`src/rtl/i2s_tx.sv`:
```
// i2s_tx: I2S transmitter driven by codec-mastered BCLK/LRCLK.
// One-deep hold buffer feeds an MSB-first serializer on dacdat.
module i2s_tx #(
  parameter int K    = 24,
  parameter int SYNC = 2
) (
  input  logic         clk,
  input  logic         rst,
  input  logic         ena,
  input  logic         bclk,
  input  logic         lrclk,
  input  logic [K-1:0] left_in,
  input  logic [K-1:0] right_in,
  input  logic         sample_valid,
  output logic         sample_ready,
  output logic         dacdat,
  output logic         next_lrclk_fall,
  output logic         underrun
);

  localparam int CW = $clog2(K + 1);

  typedef enum logic [1:0] {
    IDLE,
    LEFT,
    RIGHT
  } state_e;

  state_e state_q, state_d;

  logic [SYNC-1:0] bclk_s_q, lrclk_s_q;
  logic            bclk_e_q, lrclk_e_q;
  logic            bf, lf, lr;

  logic [K-1:0] hold_l_q, hold_l_d;
  logic [K-1:0] hold_r_q, hold_r_d;
  logic [K-1:0] act_l_q, act_l_d;
  logic [K-1:0] act_r_q, act_r_d;
  logic [K-1:0] sh_q, sh_d;
  logic [CW-1:0] cnt_q, cnt_d;
  logic         hold_full_q, hold_full_d;
  logic         dac_q, dac_d;
  logic         und_q, und_d;
  logic         nlf_q, nlf_d;
  logic         accept;
  logic         shift_en;

  assign bf = bclk_e_q & ~bclk_s_q[SYNC-1];
  assign lf = lrclk_e_q & ~lrclk_s_q[SYNC-1];
  assign lr = ~lrclk_e_q & lrclk_s_q[SYNC-1];

  assign sample_ready    = ~hold_full_q;
  assign dacdat          = dac_q;
  assign next_lrclk_fall = nlf_q;
  assign underrun        = und_q;

  // Resynchronize codec clocks, one extra stage for edge detection
  always_ff @(posedge clk or negedge rst) begin
    if (!rst) begin
      bclk_s_q  <= '0;
      lrclk_s_q <= '0;
      bclk_e_q  <= 1'b0;
      lrclk_e_q <= 1'b0;
    end else begin
      bclk_s_q  <= (bclk_s_q << 1) | SYNC'(bclk);
      lrclk_s_q <= (lrclk_s_q << 1) | SYNC'(lrclk);
      bclk_e_q  <= bclk_s_q[SYNC-1];
      lrclk_e_q <= lrclk_s_q[SYNC-1];
    end
  end

  // Hold buffer handshake, frame-start transfer and pulses
  always_comb begin
    hold_l_d    = hold_l_q;
    hold_r_d    = hold_r_q;
    hold_full_d = hold_full_q;
    act_l_d     = act_l_q;
    act_r_d     = act_r_q;
    und_d       = 1'b0;
    nlf_d       = lf;
    accept      = sample_valid & ~hold_full_q;
    if (lf) begin
      if (hold_full_q) begin
        act_l_d     = hold_l_q;
        act_r_d     = hold_r_q;
        hold_full_d = 1'b0;
      end else begin
        und_d = (state_q != IDLE);
      end
    end
    if (accept) begin
      hold_l_d    = left_in;
      hold_r_d    = right_in;
      hold_full_d = 1'b1;
    end
  end

  // Slot sequencing and serializer
  always_comb begin
    state_d  = state_q;
    sh_d     = sh_q;
    cnt_d    = cnt_q;
    dac_d    = dac_q;
    shift_en = 1'b0;
    unique case (state_q)
      IDLE: begin
        dac_d = 1'b0;
        if (lf) begin
          state_d = LEFT;
          sh_d    = hold_full_q ? hold_l_q : act_l_q;
          cnt_d   = '0;
        end
      end
      LEFT: begin
        if (lr) begin
          state_d = RIGHT;
          sh_d    = act_r_q;
          cnt_d   = '0;
        end else begin
          shift_en = bf;
        end
      end
      RIGHT: begin
        if (lf) begin
          state_d = LEFT;
          sh_d    = hold_full_q ? hold_l_q : act_l_q;
          cnt_d   = '0;
        end else begin
          shift_en = bf;
        end
      end
      default: state_d = IDLE;
    endcase
    if (shift_en) begin
      if (cnt_q < CW'(K)) begin
        dac_d = sh_q[K-1];
        sh_d  = sh_q << 1;
        cnt_d = cnt_q + CW'(1);
      end else begin
        dac_d = 1'b0;
      end
    end
    if (!ena) begin
      state_d = IDLE;
      dac_d   = 1'b0;
    end
  end

  // FSM state register
  always_ff @(posedge clk or negedge rst) begin
    if (!rst) state_q <= IDLE;
    else      state_q <= state_d;
  end

  // Datapath and output registers
  always_ff @(posedge clk or negedge rst) begin
    if (!rst) begin
      hold_l_q    <= '0;
      hold_r_q    <= '0;
      act_l_q     <= '0;
      act_r_q     <= '0;
      sh_q        <= '0;
      cnt_q       <= '0;
      hold_full_q <= 1'b0;
      dac_q       <= 1'b0;
      und_q       <= 1'b0;
      nlf_q       <= 1'b0;
    end else begin
      hold_l_q    <= hold_l_d;
      hold_r_q    <= hold_r_d;
      act_l_q     <= act_l_d;
      act_r_q     <= act_r_d;
      sh_q        <= sh_d;
      cnt_q       <= cnt_d;
      hold_full_q <= hold_full_d;
      dac_q       <= dac_d;
      und_q       <= und_d;
      nlf_q       <= nlf_d;
    end
  end

endmodule
```
`config.mk`:
```
export PLATFORM = ihp-sg13g2
export DESIGN_NAME = i2s_tx
export DESIGN_NICKNAME = d
export VERILOG_FILES = /design/src/rtl/i2s_tx.sv
export SDC_FILE = /design/constraint.sdc
export NUM_CORES = 1
export LEC_CHECK = 0
export BUFFER_PORTS_ARGS = -buffer_cell sg13g2_buf_2
export CAP_MARGIN = 20
export CORE_MARGIN = 22
export CORE_UTILIZATION = 25
export CTS_CLUSTER_DIAMETER = 150
export CTS_CLUSTER_SIZE = 5
export DETAILED_ROUTE_END_ITERATION = 8
export PLACE_DENSITY = 0.41
export REMOVE_ABC_BUFFERS = 1
export SETUP_SLACK_MARGIN = 0.4
export SLEW_MARGIN = 20
export SYNTH_ARGS = -nofsm -noshare
export SYNTH_HDL_FRONTEND = slang
export SYNTH_SLANG_ARGS = --single-unit
```
`constraint.sdc`:
```
create_clock -name clk -period 1.8 [get_ports clk]
set_clock_uncertainty 0.1 [all_clocks]
set_input_delay 0.18 -clock clk [delete_from_list [all_inputs] [get_ports clk]]
set_output_delay 0.18 -clock clk [all_outputs]
set_load 0.005 [all_outputs]
```
# [After elaboration in Yosys (flattened, before gate mapping)]
# Cells that the tools add are included.
[op_classes] add_sub_neg=1 n_lt_le_gt_ge=1 eq_ne=5 muxes=26 bitwise=10 n_reduce_logical=6
[ops] op="two-way mux 24 bit" n=5
[ops] op="case mux 24 bit (2 select lines)" n=1
[ops] op="two-way mux 5 bit" n=4
[ops] op="two-way mux 1 bit" n=10
[ops] op="case mux 5 bit (2 select lines)" n=1
[ops] op="two-way mux 2 bit" n=3
[ops] op="adder 5 x 1 -> 5 bit (second input constant)" n=1
[ops] op="< comparator 5 bit (second input constant)" n=1
[ops] op="bitwise AND 1 bit" n=4
[ops] op="inverter 1 bit" n=4
[ops] op="OR 2 x 1 -> 2 bit" n=2
[ops] op="case mux 2 bit (2 select lines)" n=1
[ops] op="AND reduction 2 bit" n=2
[ops] op="nonzero test 2 bit" n=2
[ops] op="inequality test 3 x 1 -> 1 bit (second input constant)" n=1
[ops] op="inequality test 3 x 2 -> 1 bit (second input constant)" n=1
[ops] op="inequality test 3 bit (second input constant)" n=1
[ops] op="equality test 2 x 1 -> 1 bit (second input constant)" n=1
[ops] op="equality test 2 bit (second input constant)" n=1
[ops] op="zero test 2 bit" n=1
[ops] op="case mux 1 bit (2 select lines)" n=1
[ops] op="OR reduction 2 bit" n=1
[word_totals] regBits=137 inputBits=54 out_inout_bits=4 word_cells=64

# [Longest topological paths before layout]
# Gate-level depths: netlist of the first run.
[logic_depth] depth_word=6 depth_mapped=8 mapped_depth_nobuf=5

# [Worst setup path before layout of the first run]
# Ideal clock, no wire load.
[synth_path] path_type="reg2reg" from="register lrclk_s_q[1]" to="register sh_q[14]" setup_time_ps=125 arrival_time_ps=910 required_ps=1575 setup_slack_ps=665 path_stages_with_launch=9 path_buffers=3 period_less_slack_ps=1135 path_cell_list="dfrbpq_1 buf_8 nand2b_2 inv_4 a22oi_1 buf_8 buf_16 a221oi_1 a21oi_1"
[synth_between] elab_chain_cells=6 word_cells_on_any_way=11 classes_between="mux (8); bitwise (3)"
[synth_lines] element="from (decl)" line_no="31" source="logic [SYNC-1:0] bclk_s_q, lrclk_s_q;"
[synth_lines] element="from (signal assigned)" line_no="66" source="lrclk_s_q <= (lrclk_s_q << 1) | SYNC'(lrclk);"
[synth_lines] element="inverter 1 bit" line_no="49" source="assign lf = lrclk_e_q & ~lrclk_s_q[SYNC-1];"
[synth_lines] element="bitwise AND 1 bit" line_no="49"
[synth_lines] element="two-way mux 24 bit" line_no="108, 124"
[synth_lines] element="case mux 24 bit (2 select lines)" line_no="105" source="unique case (state_q)"
[synth_lines] element="two-way mux 24 bit" line_no="135" source="if (cnt_q < CW'(K)) begin"
[synth_lines] element="two-way mux 24 bit *" line_no="134" source="if (shift_en) begin"
[synth_lines] element="named net sh_d[14]" line_no="39" source="logic [K-1:0] sh_q, sh_d;"
[synth_lines] element="to (signal assigned)" line_no="162" source="sh_q <= '0;"
[synth_lines] element="to (signal assigned)" line_no="173" source="sh_q <= sh_d;"
[synth_lines] element="to (decl)" line_no="39"
# The timed path passes the listed nets; every way through them passes the cells marked *.
# A chain may end at the register's enable or synchronous reset.

# [Final worst setup path of the first run]
[layout_path] from="register state_q[0]" to="register sh_q[7]"
[layout_between] elab_chain_cells=5 word_cells_on_any_way=8 classes_between="eq/ne (2); mux (4); reduce/logical (2)"
[layout_lines] element="from (decl)" line_no="29" source="state_e state_q, state_d;"
[layout_lines] element="from (signal assigned)" line_no="152" source="else state_q <= state_d;"
[layout_lines] element="equality test 2 bit / zero test 2 bit (equally long branches)" line_no="105"
[layout_lines] element="OR reduction 2 bit (no source line)"
[layout_lines] element="case mux 24 bit (2 select lines)" line_no="105"
[layout_lines] element="two-way mux 24 bit" line_no="135"
[layout_lines] element="two-way mux 24 bit *" line_no="134"
[layout_lines] element="named net sh_d[7]" line_no="39"
# Marks and branches as above.

==> results_dict.tcl, run 1 <==
set metrics [dict create \
    status "finished, violations left" \
    violations "fanout limit" \
    antenna_found_initial 0 \
    wl_per_cell_um 31.59 \
    n_antenna_cell 0 \
    cp.arrival_ns 1.45 \
    grt_pass1_wl_um 32960 \
    synthMuxAreaShare 0.1992 \
    slew_viol_final 0 \
    design_area_um2 14160 \
    yosys.area_share.simple 0.08166 \
    maxCapViolations 0 \
    num_rows 55 \
    cts_root_buffer "buf_8" \
    fin_tns_setup_ns 0 \
    ys_warn_count 1 \
    place_congestion 0.4938 \
    drv_fanout 1 \
    h-tree-depth 5 \
    synth_most_common_cell "dfrbpq_1" \
    setup.worst_path.end_class "flip-flop" \
    io_pins 58 \
    tightest_slew_ns 0.2400 \
    dpl.cell_count 546 \
    portBuffers 57 \
    rsz0062_at_grt "yes" \
    pre_cts_slack_ns 0.3760 \
    p_per_area_nw_per_um2 744.5 \
    max_stage_delay_ns 0.22 \
    dieWidth_um 254.0 \
    totalPowerFinal_mw 10.54 \
    nNetsFinal 708 \
    dieArea_um2 64500 \
    dp_hpwl_um 15740 \
    wl_um 20880 \
    ys_seq_area_frac 0.6090 \
    switching_share 0.1725 \
    post-route-min-period_ns 1.313 \
    fmaxAchievable_mhz 761.8 \
    crit_required_ns 1.93 \
    synthTopCellsByCount "dfrbpq_1, mux2_1, a21oi_1, nor4_1" \
    postSynthAreaPerCell_um2 24.54 \
    slowest_stage "dfrbpq_2" \
    ys_types 29 \
    insertion_delay_ns 0.37 \
    max-slew-margin-rel 0.9043 \
    power_frac_comb 0.102 \
    place_area_um2 11680 \
    p_int_mw 8.723 \
    cts_sinks 137 \
    setup_ws_ns 0.4873 \
    critPathBufInv 3 \
    cts_tree "built" \
    p_sw_mw 1.819 \
    hp-class "input port to async pin" \
    synth_flop_cell "dfrbpq_1" \
    cp_max_fo 8 \
    dr.pass1.iters 4 \
    cp-start-kind "flip-flop" \
    synth-seq-cells 137 \
    synth_top_area_frac 0.6090 \
    synthesis.area_um2 11020 \
    ys_top_cells_by_area "dfrbpq_1, mux2_1, a221oi_1, and3_1, nor4_1" \
    seq_power_share 0.543 \
    hold_violations 0 \
    path_common_cell "buf_2" \
    synth_compound_area_frac 0.06255 \
    setup_violations 0 \
    drive_above_1_share 0.2148 \
    core-area_um2 43610 \
    syn_inst 449 \
    clock_path_buffers 3 \
    nWellTaps 0 \
    finalCritPeriodShare 0.7293 \
    track_usage 0.04445 \
    grt_pass1_vias 4878 \
    peakVddDrop_mv 10.16 \
    crit_type "flip-flop to flip-flop" \
    power_frac_clock 0.355 \
    die_h_um 254.0 \
    drt_iter0_drc 131 \
    p_leak_nw 1952 \
    via_count 4134 \
    drtAntennaViolNets 0 \
    via_per_inst 6.254 \
    synth_top_area_cell "dfrbpq_1" \
    cts.clk_slew.worst_paths_ns 0.03 \
    drc 0 \
    start_util 0.2527 \
    area_delta_synth_final_pct 28.51 \
    synth_comb_area_leader "multiplexers" \
    cts-buffers-inserted 49 \
    synthXorXnorAreaFrac 0 \
    grt_max_degree 17 \
    grt-ovfl-total 0 \
    cp_cell_sequence "nor2b_2, buf_2, a22oi_1, buf_2, buf_2, a221oi_1, a21oi_1" \
    fin_cells 661 \
    critical_path.top_delay_family "compound AO/OA/AOI/OAI gates" \
]
[flip-flops by register name (all words and copies together) (netlist names)]
signal and cells:
sh_q 24, bclk_e_q 1, act_l_q 24, lrclk_e_q 1, act_r_q 24, state_q 2
cnt_q 5, dacdat 1, underrun 1, next_lrclk_fall 1, lrclk_s_q 2, hold_r_q 24
hold_full_q 1, hold_l_q 24, bclk_s_q 2
[cell usage in the layout, fill, tap and decap left out, drive strengths merged, types with 18 or more instances in the layout]
cell | synthesis | routed
a21oi | 26 | 26
and3 | 23 | 23
mux2 | 121 | 121
dfrbpq | 137 | 137
a221oi | 23 | 23
buf | 39 | 190
nor4 | 25 | 25
inv | 9 | 18
dlygate4sd3 | 0 | 52
[layout make-up]
class | instances | area [um^2]
fillers | 2767 | 29450
clock buffers | 49 | 1504
repair buffers | 193 | 2041
clock inverters | 9 | 48.99
flip-flops and latches | 137 | 6717
inverters | 9 | 54.43
multi-input cells | 264 | 3798
[through the flow]
step | hold WS, ns | utilization
final | 0.08461 | 0.3248
after global routing | 0.09255 | 0.3248
after global placement | 0.08493 | 0.2679
after floorplan | 0.08358 | -
after detailed placement | 0.08422 | 0.2679
after CTS | 0.08264 | 0.3233
[metal layers]
metal / global-route usage / wire [um] / up-vias
Metal4: 0 / 147 / 3
Metal3: 0.07947 / 10060 / 33
Metal5: 0 / 10 / -
Metal2: 0.1002 / 10660 / 1892
Metal1: - / - / 2206
[worst register-to-register path, stage delays in order (launching register included)]
cell      delay, ns
dfrbpq_2       0.22
nor2b_2        0.13
buf_2          0.10
a22oi_1        0.09
buf_2          0.13
buf_2          0.12
a221oi_1       0.17
a21oi_1        0.11
[worst paths after layout]
check	start	to	slack [ns]	cells past startpoint
max	state_q[0]	sh_q[7]	0.49	7
min	rst	hold_l_q[15]	0.08	2
max reg2reg	state_q[0]	sh_q[7]	0.49	7
min reg2reg	bclk_s_q[0]	bclk_s_q[1]	0.09	0
max in group asynchronous	rst	lrclk_s_q[1]	1.11	3
min in group clk	bclk_s_q[0]	bclk_s_q[1]	0.09	0
[repair_timing]
item,CTS,global route
hold buffers,52,0
setup buffers,1,4
endpoints found under the hold margin,54,0
gates cloned,0,0
resized for setup,4,14
setup endpoints to repair,27,72
pin swaps,1,1
[power by group through the flow]
stage	Sequential, mW	Clock [mW]	Combinational, mW
floorplan	5.61	0	0.776
global placement	5.77	0	0.990
detailed placement	5.77	0	1.01
CTS	5.75	3.80	1.08
global route	5.83	3.96	1.18
finish	5.73	3.75	1.07
[kinds of logic after synthesis]
kind of cell    after synthesis
flops                       137
mux                         121
simple gates                 82
compound gates               61
buf+inv                      48
(Power assumes the default switching activity.)
==> inputs of run 2 (changes only) <==
--- a/config.mk
+++ b/config.mk
@@ -5,6 +5,7 @@
 export SDC_FILE = /design/constraint.sdc
 export NUM_CORES = 1
 export LEC_CHECK = 0
+export ABC_AREA = 1
 export BUFFER_PORTS_ARGS = -buffer_cell sg13g2_buf_2
 export CAP_MARGIN = 20
 export CORE_MARGIN = 22
@@ -12,7 +13,7 @@
 export CTS_CLUSTER_DIAMETER = 150
 export CTS_CLUSTER_SIZE = 5
 export DETAILED_ROUTE_END_ITERATION = 8
-export PLACE_DENSITY = 0.41
+export PLACE_DENSITY = 0.42
 export REMOVE_ABC_BUFFERS = 1
 export SETUP_SLACK_MARGIN = 0.4
 export SLEW_MARGIN = 20
==> constraint.sdc (replaced) <==
create_clock -name clk -period 1.17 [get_ports clk]
set_clock_uncertainty 0.1 [all_clocks]
set_input_delay 0.117 -clock clk [delete_from_list [all_inputs] [get_ports clk]]
set_output_delay 0.117 -clock clk [all_outputs]
set_load 0.005 [all_outputs]
==> run 2 against run 1 <==
The flow finishes with violations (hold timing, fanout limit). Worst setup slack worse by 0.42 ns. Clock power is 54% higher. Die area is 2.5% higher. Power is 72% higher. Global-route usage is 0.18 points higher. Via count is 22% higher. Sequential cell count stayed put. Sequential share of layout area is 9.3 points lower. Wire length is 8.2% higher. Synthesized area is 3.0% higher. Register-to-register slack worse by 0.42 ns. Critical endpoint is now hold_full_q. Largest power group unchanged. Highest routed layer is now Metal4.
==> results_dict.tcl, run 2 <==
set metrics [dict create \
    grt-ovfl-total 0 \
    grt_pass1_vias 5468 \
    wl_um 22580 \
    peakVddDrop_mv 37.40 \
    layout_common_cells "dfrbpq_1, nand2_1, buf_2" \
    cts_tree "built" \
    drt_iter0_drc 134 \
    wl_metal4_um 121 \
    pre_cts_slack_ns -0.05006 \
    max-slew-margin-rel 0.9289 \
    antenna_found_initial 0 \
    synth_top_area_cell "dfrbpq_1" \
    design_area_um2 17620 \
    place_area_um2 12450 \
    ys_top_cells_by_area "dfrbpq_1, nand2_1, a21oi_1, nor2_1, inv_1" \
    finalCritPeriodShare 0.9441 \
    cts-buffers-inserted 49 \
    setup.worst_path.end_class "flip-flop" \
    mostFrequentLayoutCell "dfrbpq_1" \
    dpl.cell_count 794 \
    wl_per_cell_um 23.67 \
    ctsHoldBuffers 52 \
    p_per_area_nw_per_um2 1029 \
    ys_types 24 \
    insertion_delay_ns 0.37 \
    track_usage 0.04621 \
    h-tree-depth 5 \
    drv_fanout 1 \
    hp-class "input port to flip-flop" \
    via_count 5056 \
    dr.pass1.iters 4 \
    num_rows 56 \
    cts_root_buffer "buf_8" \
    synthTopCellsByCount "nand2_1, dfrbpq_1, nor2_1, a21oi_1, inv_1" \
    cp_max_fo 5 \
    via_per_inst 5.300 \
    tightest_slew_ns 0.1782 \
    synth_most_common_cell "nand2_1" \
    fill_cells 2790 \
    grt_max_degree 17 \
    utilization 0.3915 \
    nNetsFinal 1001 \
    dp_hpwl_um 15670 \
    synth_top_area_frac 0.5910 \
    place_congestion 0.4891 \
    hold_violations 1 \
    holdWs_ns -0.03632 \
    die_h_um 257.1 \
    crit_required_ns 1.31 \
    drtAntennaViolNets 0 \
    totalPowerFinal_mw 18.14 \
    post-route-min-period_ns 1.105 \
    ys_seq_area_frac 0.5910 \
    cts.clk_slew.worst_paths_ns 0.02 \
    cp-start-kind "flip-flop" \
    synth_flop_cell "dfrbpq_1" \
    wl_metal3_um 10880 \
    cp.arrival_ns 1.25 \
    area_delta_synth_final_pct 55.18 \
    maxCapViolations 0 \
    core-area_um2 45010 \
    ys_warn_count 1 \
    drive_above_1_share 0.3952 \
    fmaxAchievable_mhz 905.3 \
    drc 0 \
    synth-seq-cells 137 \
    cts_sinks 137 \
    setup_ws_ns 0.06538 \
    status "finished, violations left" \
    synthesis.area_um2 11360 \
    setup_violations 0 \
    n_antenna_cell 0 \
    fin_tns_setup_ns 0 \
    nWellTaps 0 \
    slew_viol_final 0 \
    clock_path_buffers 3 \
    crit_type "flip-flop to flip-flop" \
    postSynthAreaPerCell_um2 17.00 \
    start_util 0.2523 \
    dieWidth_um 257.1 \
    p_leak_nw 1883 \
    violations "hold timing, fanout limit" \
    dieArea_um2 66120 \
    io_pins 58 \
    grt_pass1_wl_um 34900 \
    fin_cells 954 \
    rsz0062_at_grt "yes" \
    syn_inst 668 \
    drt-metal2-wl_um 11580 \
    portBuffers 57 \
]
## run 2: area by class of cell
| class | count | area, um^2 | area share |
|---|---|---|---|
| flip-flops and latches | 137 | 6719 | 0.3812 |
| repair buffers | 268 | 4732 | 0.2685 |
| clock inverters | 9 | 48.99 | 0.002780 |
| clock buffers | 49 | 1504 | 0.08535 |
| multi-input cells | 432 | 4233 | 0.2402 |
| inverters | 59 | 386.5 | 0.02193 |
## run 2: metal layers
metal   GRT usage  share of wire  up-vias
Metal1          -              -     2823
Metal2     0.1051           0.51     2201
Metal3    0.08192           0.48       32
Metal4          0         0.0054        0
Metal5          0              0        -
## run 2: path summary, 6_finish.rpt
kind	to	startpoint	slack, ns	depth (start not counted)
min in group asynchronous	act_l_q[9]	rst	0.03	2
setup / recovery	hold_full_q	lrclk_s_q[1]	0.07	11
hold reg to reg	bclk_s_q[1]	bclk_s_q[0]	0.09	0
max in group asynchronous	next_lrclk_fall	rst	0.58	2
setup reg to reg	hold_full_q	lrclk_s_q[1]	0.07	11
hold / removal	hold_full_q	sample_valid	-0.04	4
## run 2: worst max-delay path: stages, from the launching register on
cell	delay, ns
dfrbpq_2	0.20
inv_4	0.03
nand2_2	0.06
buf_1	0.08
buf_1	0.07
buf_1	0.07
buf_1	0.07
buf_1	0.07
buf_1	0.06
buf_1	0.07
inv_2	0.03
o21ai_1	0.07
## run 2: cells by family (layout without fill, tap and decap cells)
| kind of cell | count (synthesis) | count (layout) | synth area share |
|---|---|---|---|
| simple gates | 295 | 295 | 0.2015 |
| flops | 137 | 137 | 0.5910 |
| compound gates | 123 | 123 | 0.09951 |
| buf+inv | 99 | 385 | 0.08564 |
| mux | 14 | 14 | 0.02237 |
## run 2: report_power, final
group / switching [mW] / internal [mW] / total, mW
Combinational: 1.43 / 1.85 / 3.28
Sequential: 0.564 / 8.50 / 9.06
Clock: 1.72 / 4.07 / 5.79
## run 2: what timing repair did
action,in CTS,in global routing
endpoints found under the hold margin,56,1
pin swaps,21,26
setup endpoints to repair,133,132
setup buffers,28,22
resized for setup,108,194
